<file path="config.mk">
export PLATFORM = ihp-sg13g2
export DESIGN_NAME = seq_multdiv
export DESIGN_NICKNAME = d
export VERILOG_FILES = /design/src/rtl/seq_multdiv_pkg.sv /design/src/rtl/multdiv_addsub.sv /design/src/rtl/seq_multdiv.sv
export SDC_FILE = /design/constraint.sdc
export NUM_CORES = 1
export LEC_CHECK = 0
export ABC_CLOCK_PERIOD_IN_PS = 9600
export BUFFER_PORTS_ARGS = -buffer_cell sg13g2_buf_4
export CAP_MARGIN = 20
export CORE_MARGIN = 22
export CORE_UTILIZATION = 40
export CTS_CLUSTER_DIAMETER = 50
export CTS_CLUSTER_SIZE = 4
export DETAILED_ROUTE_END_ITERATION = 8
export GPL_TIMING_DRIVEN = 1
export SKIP_LAST_GASP = 1
export SYNTH_ARGS = -nofsm -noshare
export SYNTH_HDL_FRONTEND = slang
export SYNTH_SLANG_ARGS = --single-unit
</file>
<file path="constraint.sdc">
create_clock -name clock -period 9.6 [get_ports clock]
set_clock_uncertainty 0.1 [all_clocks]
set_input_delay 1.92 -clock clock [delete_from_list [all_inputs] [get_ports clock]]
set_output_delay 1.92 -clock clock [all_outputs]
set_load 0.02 [all_outputs]
</file>
<file path="src/rtl/seq_multdiv_pkg.sv">
// seq_multdiv_pkg -- shared definitions for the sequential multiply/divide unit.
//   state_t          : control FSM states
//   DEFAULT_WIDTH    : default operand/result width
//   cnt_width(w)     : width of the step counter, wide enough to hold w itself
package seq_multdiv_pkg;

    typedef enum logic [1:0] {
        IDLE = 2'd0,
        MUL  = 2'd1,
        DIV  = 2'd2,
        DONE = 2'd3
    } state_t;

    localparam int DEFAULT_WIDTH = 32;

    function automatic int cnt_width(input int w);
        return $clog2(w) + 1;
    endfunction

endpackage

</file>
<file path="src/rtl/multdiv_addsub.sv">
// multdiv_addsub -- W-bit adder/subtractor shared by the Booth and restoring
// datapaths.
//   a, b  : operands
//   sub   : 1 = a - b, 0 = a + b
//   sum   : low W bits of the result
//   cout  : carry out; for subtraction, 1 means a >= b (unsigned, no borrow)
module multdiv_addsub
    import seq_multdiv_pkg::*;
#(
    parameter int W = DEFAULT_WIDTH + 1
) (
    input  logic [W-1:0] a,
    input  logic [W-1:0] b,
    input  logic         sub,
    output logic [W-1:0] sum,
    output logic         cout
);

    logic [W:0] full;

    assign full = {1'b0, a} + {1'b0, b ^ {W{sub}}} + {{W{1'b0}}, sub};
    assign sum  = full[W-1:0];
    assign cout = full[W];

endmodule

</file>
<file path="src/rtl/seq_multdiv.sv">
// seq_multdiv -- sequential signed multiplier (radix-2 Booth) and optional
// restoring divider sharing one WIDTH+1-bit adder.
//   clock, reset           : rising-edge clock, async active-high reset
//   data_operandA/B        : operands, sampled only on the accepted start edge
//   ctrl_MULT / ctrl_DIV   : start requests (MULT wins when both are high)
//   data_result            : registered signed result
//   data_exception         : registered overflow / invalid flag
//   data_resultRDY         : one-cycle completion pulse (high while in DONE)
//   busy                   : high while iterating (MUL or DIV)
// Build option: define SEQ_MULTDIV_DIV_EN to include the divider. Without it a
// divide request completes immediately with result 0 and exception set.
module seq_multdiv
    import seq_multdiv_pkg::*;
#(
    parameter int WIDTH = DEFAULT_WIDTH
) (
    input  logic             clock,
    input  logic             reset,
    input  logic [WIDTH-1:0] data_operandA,
    input  logic [WIDTH-1:0] data_operandB,
    input  logic             ctrl_MULT,
    input  logic             ctrl_DIV,
    output logic [WIDTH-1:0] data_result,
    output logic             data_exception,
    output logic             data_resultRDY,
    output logic             busy
);

    localparam int             CW   = cnt_width(WIDTH);
    localparam logic [CW-1:0]  LAST = CW'(WIDTH);

    state_t           state, state_n;
    logic [CW-1:0]    cnt, cnt_n;
    // acc: Booth high half / division partial remainder
    // qreg: Booth multiplier+low half / dividend shifting into quotient
    logic [WIDTH-1:0] acc, acc_n, qreg, qreg_n, mcand, mcand_n;
    logic [WIDTH-1:0] result_n;
    logic             qm1, qm1_n, exc_n;
    logic [WIDTH:0]   add_a, add_b, add_s, booth_s;
    logic             add_sub, add_co;

`ifdef SEQ_MULTDIV_DIV_EN
    logic neg, neg_n;

    function automatic logic [WIDTH-1:0] mag(input logic [WIDTH-1:0] x);
        return x[WIDTH-1] ? (~x + WIDTH'(1)) : x;
    endfunction
`else
    // carry out is only consumed by the divider
    logic unused_co;
    assign unused_co = add_co;
`endif

    multdiv_addsub #(.W(WIDTH + 1)) u_addsub (
        .a    (add_a),
        .b    (add_b),
        .sub  (add_sub),
        .sum  (add_s),
        .cout (add_co)
    );

    always_comb begin
        state_n  = state;
        cnt_n    = cnt;
        acc_n    = acc;
        qreg_n   = qreg;
        qm1_n    = qm1;
        mcand_n  = mcand;
        result_n = data_result;
        exc_n    = data_exception;
`ifdef SEQ_MULTDIV_DIV_EN
        neg_n    = neg;
`endif
        add_a    = {acc[WIDTH-1], acc};
        add_b    = {mcand[WIDTH-1], mcand};
        add_sub  = 1'b0;
        booth_s  = {acc[WIDTH-1], acc};

        case (state)
            IDLE, DONE: begin
                state_n = IDLE;
                if (ctrl_MULT) begin
                    acc_n   = '0;
                    qreg_n  = data_operandA;
                    qm1_n   = 1'b0;
                    mcand_n = data_operandB;
                    cnt_n   = '0;
                    state_n = MUL;
                end else if (ctrl_DIV) begin
`ifdef SEQ_MULTDIV_DIV_EN
                    acc_n   = '0;
                    qreg_n  = mag(data_operandA);
                    mcand_n = mag(data_operandB);
                    neg_n   = data_operandA[WIDTH-1] ^ data_operandB[WIDTH-1];
                    cnt_n   = '0;
                    state_n = DIV;
`else
                    result_n = '0;
                    exc_n    = 1'b1;
                    state_n  = DONE;
`endif
                end
            end

            MUL: begin
                if (cnt != LAST) begin
                    // 01 -> add multiplicand, 10 -> subtract, else shift only
                    add_sub = qreg[0] & ~qm1;
                    if (qreg[0] ^ qm1)
                        booth_s = add_s;
                    // arithmetic shift right of {acc, qreg, qm1}
                    {acc_n, qreg_n, qm1_n} = {booth_s, qreg};
                    cnt_n = cnt + CW'(1);
                end else begin
                    result_n = qreg;
                    exc_n    = (acc != {WIDTH{qreg[WIDTH-1]}});
                    state_n  = DONE;
                end
            end

`ifdef SEQ_MULTDIV_DIV_EN
            DIV: begin
                if (cnt == '0 && mcand == '0) begin
                    result_n = '0;
                    exc_n    = 1'b1;
                    state_n  = DONE;
                end else if (cnt != LAST) begin
                    // trial subtract of divisor from shifted remainder
                    add_a   = {acc, qreg[WIDTH-1]};
                    add_b   = {1'b0, mcand};
                    add_sub = 1'b1;
                    acc_n   = add_co ? add_s[WIDTH-1:0] : add_a[WIDTH-1:0];
                    qreg_n  = {qreg[WIDTH-2:0], add_co};
                    cnt_n   = cnt + CW'(1);
                end else begin
                    // sign fix: negate the magnitude through the shared adder
                    add_a    = '0;
                    add_b    = {1'b0, qreg};
                    add_sub  = 1'b1;
                    result_n = neg ? add_s[WIDTH-1:0] : qreg;
                    // positive quotient of 2^(WIDTH-1) only arises from MIN / -1
                    exc_n    = ~neg & qreg[WIDTH-1];
                    state_n  = DONE;
                end
            end
`endif

            default: state_n = IDLE;
        endcase
    end

    always_ff @(posedge clock or posedge reset) begin
        if (reset) state <= IDLE;
        else       state <= state_n;
    end

    always_ff @(posedge clock or posedge reset) begin
        if (reset) begin
            cnt            <= '0;
            acc            <= '0;
            qreg           <= '0;
            qm1            <= 1'b0;
            mcand          <= '0;
            data_result    <= '0;
            data_exception <= 1'b0;
            data_resultRDY <= 1'b0;
            busy           <= 1'b0;
`ifdef SEQ_MULTDIV_DIV_EN
            neg            <= 1'b0;
`endif
        end else begin
            cnt            <= cnt_n;
            acc            <= acc_n;
            qreg           <= qreg_n;
            qm1            <= qm1_n;
            mcand          <= mcand_n;
            data_result    <= result_n;
            data_exception <= exc_n;
            data_resultRDY <= (state_n == DONE);
            busy           <= (state_n == MUL) || (state_n == DIV);
`ifdef SEQ_MULTDIV_DIV_EN
            neg            <= neg_n;
`endif
        end
    end

endmodule

</file>
==> key figures, run 1 <==
Synth
  – Mux contribution to synthesized area: 0.0434
  – Register area share after synthesis: 0.388
  – Mapped cell area: 17600 um2
  – Synth cell types: 33
  – Synth warnings: 1
  – Post-Syn Instances: 1253
  – Compound-Gate Fraction of Synth Area: 0.173
  – Largest family of logic cells by synthesized area: simple AND/OR/NAND/NOR gates
  – Mapped Avg Cell Area: 14.0 um2
  – XOR/XNOR Fraction of Synth Area: 0.0901
  – FF+latch count, synth: about 140
  – Net Count, Synth: about 1300
  – Simple-gate share of the synthesized area: 0.211

Routing
  – Vias per cell: 6.50
  – DRT iter0 DRCs: around 480
  – Drt first pass iters: 7
  – DRC: 0
  – Routed WL: 38900 um
  – Wire length per cell: about 28 um
  – DR vias: between 9000 and 10000
  – DRT antenna net count: 0

Timing
  – Final worst path period share: 0.423
  – Fmax: roughly 250 MHz
  – Max-Slew Margin vs Limit: 0.756
  – Final Max Tran Viols: 0
  – Crit path time final: 4.06 ns
  – Final setup viols: 0
  – Hold Worst Slack: roughly 0.20 ns
  – Final count of hold timing violations: 0
  – Measured slew at the worst slew-check pin: between 0.6 and 0.7 ns
  – Pins over their fanout limit: 1
  – Setup TNS: 0 ns
  – RSZ-0062 raised after global routing: false

Run
  – Max cap viols: 0

Critical path
  – Kind of end point of the critical path: flop
  – Kind of critical path: flop to flop
  – CP max stage delay: roughly 0.42 ns
  – CP Cell Sequence: nand2b_1 -> buf_1 -> or2_1 -> nor2_1 -> buf_1 -> buf_1 -> xnor2_1 -> a221oi_1 -> nand3_1 -> a221oi_1 -> nor4_2 -> o21ai_1 -> a22oi_1 -> nor4_1 -> or4_1 -> a221oi_1 -> a21oi_1 -> nor2_1 -> o21ai_1 -> xnor2_1 -> o21ai_1
  – Worst EP arrival: 4.19 ns
  – CP top delay family: simple AND/OR/NAND/NOR gates
  – Worst Path Buf+Inv: 3
  – Worst path slowest cell: nor2_1
  – Worst Path Required: a little under 10 ns
  – Crit path max fanout: 8
  – Worst setup SP type: flop
  – R2R Setup Slk: about 5.5 ns

Hold path
  – Hold crit path type: flop to flop

Layout
  – # fillers: 2590
  – Post-route cell area: ~20000 um2
  – Synth-to-Final Area Change: 16.3%
  – Nets: 1469
  – Antenna diode count: 0
  – Final Core Density: 0.470
  – Commonest non-fill, non-tap cell in the layout: dfrbpq_1
  – Most frequent cells in the layout: 139 x dfrbpq_1, 135 x o21ai_1, 125 x buf_1, 120 x inv_1, 110 x nor2_1
  – Ratio of cells with drive above 1 in the final layout: 0.113

Place
  – Post-DP HPWL: ~30000 um
  – Dpl cell area: 18900 um2
  – RePlAce Congestion: 0.499
  – Port-buffer cells: a little over 100

Global route
  – Initial antenna violation count: 0
  – Largest net degree at the start of global routing: 17
  – Vias in the first global route: about 9000
  – Remaining Overflow, GRT: 0
  – First-pass GRT wire length: about 62000 um
  – All-layer global routing usage: 0.0798

Status
  – Status: finished with violations
  – Failing checks: fanout limit

Floorplanning
  – Well tap count: 0
  – Die W: ~250 um
  – Chip height: around 250 um
  – Core Box Area: between 40000 and 50000 um2
  – Row count: 55
  – Die area: around 64000 um2
  – Initial Util: 0.404
  – Io pins: about 100

Clock tree
  – Max Buffers Root-to-Sink: 3
  – Clock Pin Slew Worst Setup and Hold Paths: approximately 0.03 ns
  – CTS Buf Count: 49
  – Root buffer cell: buf_8
  – # hold bufs at CTS: 0
  – Clock sink total: about 140
  – CTS tree: done
  – Resized cells post-CTS: 0
  – Worst-skew pair later-pin latency: ~0.38 ns
  – H-Tree Depth: 5
  – Post-CTS Setup Bufs: 0
==> synth_stat cells <==
cell type / instances / share of area
nor3_1: 34 / 0.018
nand2_1: 80 / 0.033
and2_1: 23 / 0.012
or4_1: 8 / 0.0066
mux2_1: 42 / 0.043
or2_1: 11 / 0.0057
xnor2_1: 86 / 0.071
buf_1: 113 / 0.047
xor2_1: 23 / 0.019
inv_1: 109 / 0.034
a22oi_1: 57 / 0.035
nand4_1: 19 / 0.012
nor2_2: 1 / 0.00062
nand2b_1: 21 / 0.011
nand2_2: 2 / 0.0012
nand3b_1: 4 / 0.0029
nand3_1: 63 / 0.033
buf_4: 7 / 0.0058
dfrbpq_1: 139 / 0.39
nor4_2: 4 / 0.0050
and3_1: 3 / 0.0022
a21oi_2: 2 / 0.0017
and4_1: 5 / 0.0041
nor2_1: 110 / 0.045
a221oi_1: 23 / 0.019
nor4_1: 23 / 0.014
nor2b_1: 6 / 0.0031
buf_8: 5 / 0.0067
o21ai_1: 135 / 0.070
a21o_1: 10 / 0.0072
or3_1: 3 / 0.0022
buf_2: 5 / 0.0026
a21oi_1: 77 / 0.040
==> cells by family after synthesis <==
| logic type | after synthesis |
|---|---|
| AND/OR/NAND/NOR | 420 |
| multiplexers | 42 |
| AO/OA/AOI/OAI | 304 |
| flip-flops | 139 |
| XOR/XNOR | 109 |
| buffers and inverters | 239 |
==> through the flow <==
| stage | setup slack (ns) | cells |
|---|---|---|
| final | 5.54 | 1410 |
| after CTS | 5.61 | 1410 |
| after global placement | 5.82 | 1350 |
| after floorplan | 5.00 | 1253 |
| after detailed placement | 5.66 | 1350 |
| after global routing | 5.23 | 1410 |
==> metal layers <==
| metal | global-route usage | part of all wire | routed length, um | up-vias |
|---|---|---|---|---|
| Metal5 | 0 | 0.0014 | 55 | - |
| Metal1 | - | - | - | 4679 |
| Metal2 | 0.195 | 0.51 | 19800 | 4227 |
| Metal4 | 0.000811 | 0.032 | 1260 | 6 |
| Metal3 | 0.131 | 0.46 | 17700 | 247 |
==> tightest hold or removal path: stages, from the launching register on <==
cell and delay [ns]:
dfrbpq_1 0.17, inv_1 0.04, o21ai_1 0.05
==> flip-flops by register name, indices dropped and copies added (netlist names) <==
| signal | cells |
|---|---|
| busy | 1 |
| qm1 | 1 |
| acc | 32 |
| data_exception | 1 |
| data_result | 32 |
| cnt | 6 |
| data_resultRDY | 1 |
| state | 1 |
| qreg | 32 |
| mcand | 32 |
==> final cells by class <==
| cell class | instances | area [um2] | area share |
|---|---|---|---|
| Multi-Input combinational cell | 875 | 9080 | 0.444 |
| Sequential cell | 139 | 6810 | 0.333 |
| Timing Repair Buffer | 227 | 2390 | 0.117 |
| Clock buffer | 49 | 1500 | 0.0736 |
| Inverter | 109 | 593 | 0.0290 |
| Clock inverter | 11 | 59.9 | 0.00293 |
==> worst paths after layout <==
path                            startpoint              end  cells after the start
max                               state[0]          acc[30]                     21
min                        data_result[20]  data_result[20]                      2
max reg2reg                       state[0]          acc[30]                     21
min reg2reg                data_result[20]  data_result[20]                      2
max in group asynchronous            reset  data_result[17]                      7
min in group asynchronous            reset        mcand[12]                      2
Power of run 1 is not shown: default switching activity piles up to over one toggle a cycle in this logic, so the estimate is an artifact.
==> inputs of run 2 (changes only) <==
Settings changed: ABC_CLOCK_PERIOD_IN_PS 9600 to 4070.
Clock period 9.6 ns to 4.07 ns, I/O delays scaled along.
==> key figures, run 2 (same netlist as run 1, synthesis figures left out) <==
Critical path
  – Crit path max fanout: 8 (unchanged)
  – CP Cell Sequence: nor4_2 -> and2_1 -> buf_1 -> buf_2 -> buf_1 -> nor3_1 -> o21ai_1 -> and4_1 -> nand3_1 -> a221oi_1 -> nor4_2 -> o21ai_1 -> a22oi_1 -> nor4_1 -> or4_1 -> a221oi_1 -> buf_2 -> a21oi_1 -> nor2_1 -> o21ai_1 -> xnor2_1 -> o21ai_1 (was nand2b_1 -> buf_1 -> or2_1 -> nor2_1 -> buf_1 -> buf_1 -> xnor2_1 -> a221oi_1 -> nand3_1 -> a221oi_1 -> nor4_2 -> o21ai_1 -> a22oi_1 -> nor4_1 -> or4_1 -> a221oi_1 -> a21oi_1 -> nor2_1 -> o21ai_1 -> xnor2_1 -> o21ai_1)
  – Cells on worst reg2reg path: 22 (was 21)
  – Worst path slowest cell: nor4_2 (was nor2_1)
  – CP max stage delay: 0.25 ns (was 0.42 ns)
  – Kind of end point of the critical path: flop (unchanged)
  – Worst EP arrival: 3.85 ns (was 4.19 ns)
  – Worst setup SP type: flop (unchanged)
  – Worst Path Required: 4.20 ns (was 9.74 ns)
  – Critical R2R Capture: acc[30] (unchanged)
  – Kind of critical path: flop to flop (unchanged)
  – Most used cell, CP: o21ai_1
  – R2R Setup Slk: 0.35 ns (was 5.54 ns)
  – RR Startpoint: cnt[0] (was state[0])
  – Origin of the worst setup path: cnt[0] (was state[0])
  – Crit path to: acc[30] (unchanged)

Global route
  – Metal4 Use GR: 0 (was 0.000811)
  – All-layer global routing usage: 0.0780 (was 0.0798)
  – Metal2 usage: 0.192 (was 0.195)
  – Remaining Overflow, GRT: 0 (unchanged)
  – Metal3 usage: 0.127 (was 0.131)
  – Global route hottest layer: Metal2 (unchanged)
  – Largest net degree at the start of global routing: 17 (unchanged)
  – Initial antenna violation count: 0 (unchanged)
  – Vias in the first global route: 9098 (was 9204)
  – First-pass GRT wire length: 60100 um (was 61600 um)

Layout
  – Final Core Density: 0.471 (was 0.470)
  – # fillers: 2590 (unchanged)
  – Synth-to-Final Area Change: 16.5% (was 16.3%)
  – Nets: 1474 (was 1469)
  – Antenna diode count: 0 (unchanged)
  – Post-route insts no fill: 1415 (was 1410)
  – Commonest non-fill, non-tap cell in the layout: dfrbpq_1 (unchanged)
  – Ratio of cells with drive above 1 in the final layout: 0.114 (was 0.113)
  – Most frequent cells in the layout: 139 x dfrbpq_1, 135 x o21ai_1, 128 x buf_1, 120 x inv_1, 110 x nor2_1 (was 139 x dfrbpq_1, 135 x o21ai_1, 125 x buf_1, 120 x inv_1, 110 x nor2_1)

Place
  – Port-buffer cells: 102 (unchanged)
  – Dpl cells: 1351 (was 1350)
  – Post-place setup slack: 0.380 ns (was 5.66 ns)
  – RePlAce Congestion: 0.500 (was 0.499)
  – Post-DP HPWL: 29200 um (was 29800 um)

Floorplanning
  – Well tap count: 0 (unchanged)
  – Initial Util: 0.404 (unchanged)
  – Die W: 254 um (unchanged)
  – Die area: 64300 um2 (unchanged)
  – Core Box Area: 43500 um2 (unchanged)
  – Row count: 55 (unchanged)
  – Chip height: 254 um (unchanged)
  – Io pins: 103 (unchanged)

Clock tree
  – Max Buffers Root-to-Sink: 3 (unchanged)
  – Clock Pin Slew Worst Setup and Hold Paths: 0.03 ns (about the same)
  – Root buffer cell: buf_8 (unchanged)
  – CTS tree: done (unchanged)
  – CTS Buf Count: 49 (unchanged)
  – H-Tree Depth: 5 (unchanged)
  – Clock sink total: 139 (unchanged)
  – Worst-skew pair later-pin latency: 0.37 ns (was 0.38 ns)

Routing
  – Vias per cell: 6.36 (was 6.50)
  – DR vias: 9001 (was 9159)
  – DRT iter0 DRCs: 522 (was 482)
  – Drt first pass iters: 5 (was 7)
  – DRC: 0 (unchanged)
  – DRT antenna net count: 0 (unchanged)
  – Routed WL: 37900 um (was 38900 um)
  – Wire length per cell: 26.8 um (was 27.6 um)

Timing
  – Final setup viols: 0 (unchanged)
  – Max-Slew Margin vs Limit: 0.845 (was 0.756)
  – Measured slew at the worst slew-check pin: 0.389 ns (was 0.612 ns)
  – Final Max Tran Viols: 0 (unchanged)
  – Fmax: 269 MHz (was 246 MHz)
  – PnR worst setup slack: 0.350 ns (was 5.54 ns)
  – Crit path time final: 3.72 ns (was 4.06 ns)
  – Final worst path period share: 0.914 (was 0.423)
  – Pins over their fanout limit: 1 (unchanged)
  – Final count of hold timing violations: 0 (unchanged)

Status
  – Failing checks: fanout limit (unchanged)
  – Status: finished with violations (unchanged)

Run
  – Max cap viols: 0 (unchanged)

Hold path
  – Hold crit path type: flop to flop (unchanged)
==> run 2: cell count changes in the layout (fill, tap and decap cells not counted) <==
cell | before | now
buf_1 | 125 | 128
buf_2 | 0 | 2
==> run 2: repair_timing <==
item | in CTS | in global routing
setup buffers | 0 | 4
hold buffers | 0 | 0
gates resized for setup | 0 | 1
endpoints found under the setup margin | 0 | 2
==> run 2: per-stage QoR <==
step                area [um2]  setup TNS [ns]  hold WS, ns
floorplan                17600               0        0.176
global placement         18900               0        0.190
detailed placement       18900               0        0.193
CTS                      20400               0        0.181
global route             20500         -0.0151        0.196
finish                   20500               0        0.191
==> run 2: area by class of cell <==
cell class	instances	area, um2	area share
flip-flops and latches	139	6810	0.333
repair buffers	232	2430	0.119
clock buffers	49	1500	0.0735
clock inverters	11	59.9	0.00292
multi-input cells	875	9080	0.444
inverters	109	593	0.0290
==> run 2: per-layer routing <==
metal | share of wire | routed length [um]
Metal2 | 0.52 | 19800
Metal3 | 0.45 | 17100
Metal4 | 0.028 | 1050
Metal5 | 0 | 0
==> run 2: worst min path at each step <==
stage	cells past startpoint	to	slack, ns	from
4_1_cts	2	data_result[15]	0.18	qreg[15]
5_1_grt	2	data_result[3]	0.20	qreg[3]
3_5_place_dp	2	data_result[30]	0.19	data_result[30]
2_1_floorplan	2	data_result[24]	0.18	qreg[24]
3_3_place_gp	2	data_result[11]	0.19	qreg[11]
6_report	2	data_result[15]	0.19	qreg[15]
==> run 2: worst max-delay path, delay by kind of cell (launching register included) <==
kind | cells | cell delay (ns)
AND/OR/NAND/NOR | 9 | 1.37
flip-flops | 1 | 0.22
AO/OA/AOI/OAI | 8 | 1.17
buffers and inverters | 4 | 0.64
XOR/XNOR | 1 | 0.10
Power of run 2 is left out for the same reason.
==> inputs of run 3 (changes only) <==
Settings changed: CTS_BUF_LIST from default to sg13g2_buf_8.
==> key figures, run 3 (same netlist as run 1, synthesis figures left out) <==
Critical path
  – Worst EP arrival: 3.83 ns (was 3.85 ns)
  – Kind of critical path: flop to flop (unchanged)
  – Crit path max fanout: 8 (unchanged)
  – Kind of end point of the critical path: flop (unchanged)
  – Worst setup SP type: flop (unchanged)
  – Worst Path Required: 4.14 ns (was 4.20 ns)

Layout
  – Synth-to-Final Area Change: 14.6% (was 16.5%)
  – Commonest non-fill, non-tap cell in the layout: dfrbpq_1 (unchanged)
  – Antenna diode count: 0 (unchanged)
  – Post-route cell area: 20100 um2 (was 20500 um2)
  – Most frequent cells in the layout: 139 x dfrbpq_1, 135 x o21ai_1, 128 x buf_1, 120 x inv_1, 110 x nor2_1 (unchanged)
  – Ratio of cells with drive above 1 in the final layout: 0.114 (unchanged)
  – Final Core Density: 0.463 (was 0.471)
  – Nets: 1474 (unchanged)

Timing
  – Fmax: 266 MHz (was 269 MHz)
  – Crit path time final: 3.76 ns (was 3.72 ns)
  – Pins over their fanout limit: 1 (unchanged)
  – Measured slew at the worst slew-check pin: 0.394 ns (was 0.389 ns)
  – Final worst path period share: 0.925 (was 0.914)
  – Max-Slew Margin vs Limit: 0.843 (was 0.845)
  – Final Max Tran Viols: 0 (unchanged)
  – Final setup viols: 0 (unchanged)
  – Final count of hold timing violations: 0 (unchanged)
  – PnR worst setup slack: 0.306 ns (was 0.350 ns)
  – Hold Worst Slack: 0.195 ns (was 0.191 ns)

Clock tree
  – CTS Buf Count: 49 (unchanged)
  – # hold bufs at CTS: 0 (unchanged)
  – CTS tree: done (unchanged)
  – Clock sink total: 139 (unchanged)
  – H-Tree Depth: 5 (unchanged)
  – Worst-skew pair later-pin latency: 0.30 ns (was 0.37 ns)
  – Max Buffers Root-to-Sink: 3 (unchanged)
  – Clock Pin Slew Worst Setup and Hold Paths: 0.02 ns (was 0.03 ns)
  – Root buffer cell: buf_8 (unchanged)

Global route
  – Initial antenna violation count: 0 (unchanged)
  – First-pass GRT wire length: 60100 um (about the same)
  – Largest net degree at the start of global routing: 17 (unchanged)
  – All-layer global routing usage: 0.0778 (was 0.0780)
  – Vias in the first global route: 9086 (was 9098)
  – Remaining Overflow, GRT: 0 (unchanged)

Place
  – Post-place setup slack: 0.380 ns (unchanged)
  – Post-DP HPWL: 29200 um (unchanged)
  – RePlAce Congestion: 0.500 (unchanged)
  – Dpl cell area: 18900 um2 (unchanged)
  – Port-buffer cells: 102 (unchanged)

Floorplanning
  – Core Box Area: 43500 um2 (unchanged)
  – Io pins: 103 (unchanged)
  – Initial Util: 0.404 (unchanged)
  – Row count: 55 (unchanged)
  – Chip height: 254 um (unchanged)
  – Die W: 254 um (unchanged)
  – Well tap count: 0 (unchanged)
  – Die area: 64300 um2 (unchanged)

Routing
  – DR vias: 8995 (was 9001)
  – DRC: 0 (unchanged)
  – Routed WL: 37900 um (about the same)
  – Wire length per cell: 26.8 um (about the same)
  – DRT antenna net count: 0 (unchanged)
  – DRT iter0 DRCs: 496 (was 522)
  – Drt first pass iters: 5 (unchanged)
  – Vias per cell: 6.36 (about the same)

Hold path
  – Hold crit path type: flop to flop (unchanged)

Status
  – Failing checks: fanout limit (unchanged)
  – Status: finished with violations (unchanged)

Run
  – Max cap viols: 0 (unchanged)
[run 3: through the flow]
stage | setup TNS [ns] | cells
2_1_floorplan | 0 | 1253
3_3_place_gp | 0 | 1351
3_5_place_dp | 0 | 1351
4_1_cts | 0 | 1411
5_1_grt | -0.0274 | 1415
6_report | 0 | 1415
[run 3: final timing paths]
check                           startpoint         endpoint  slack (ns)  cells after the start
worst max register to register      cnt[0]          acc[30]        0.31                     22
worst min register to register    qreg[15]  data_result[15]        0.20                      2
worst max-delay path                cnt[0]          acc[30]        0.31                     22
max in group asynchronous            reset        mcand[16]        2.28                      5
min in group asynchronous            reset          qreg[4]        0.71                      2
worst min-delay path              qreg[15]  data_result[15]        0.20                      2
[run 3: metal layers]
metal	vias up	wire length, um	track usage	share of wire
Metal1	4694	-	-	-
Metal5	-	11	0	0.00029
Metal4	3	1030	0.0000676	0.027
Metal2	4106	19900	0.192	0.52
Metal3	192	17000	0.126	0.45
[run 3: critical path, cell delays in order (launching register included)]
cell and delay [ns]:
dfrbpq_1 0.22, nor4_2 0.26, and2_1 0.18, buf_1 0.18
buf_2 0.18, buf_1 0.15, nor3_1 0.08, o21ai_1 0.13
and4_1 0.18, nand3_1 0.13, a221oi_1 0.24, nor4_2 0.12
o21ai_1 0.21, a22oi_1 0.19, nor4_1 0.20, or4_1 0.18
a221oi_1 0.10, buf_2 0.12, a21oi_1 0.11, nor2_1 0.05
o21ai_1 0.14, xnor2_1 0.10, o21ai_1 0.08
[run 3: area by class of cell]
cell class | instances | area [um2]
clock buffer | 49 | 1160
clock inverter | 11 | 59.9
sequential | 139 | 6810
timing repair buffer | 232 | 2430
fill | 2623 | 23400
multi-input combinational | 875 | 9080
inverter | 109 | 593
[run 3: timing repair]
item                                    CTS  global route
resized for setup                         0             1
hold endpoints to repair                  0             0
setup buffers                             0             4
endpoints found under the setup margin    0             2
Power of run 3 is left out for the same reason.
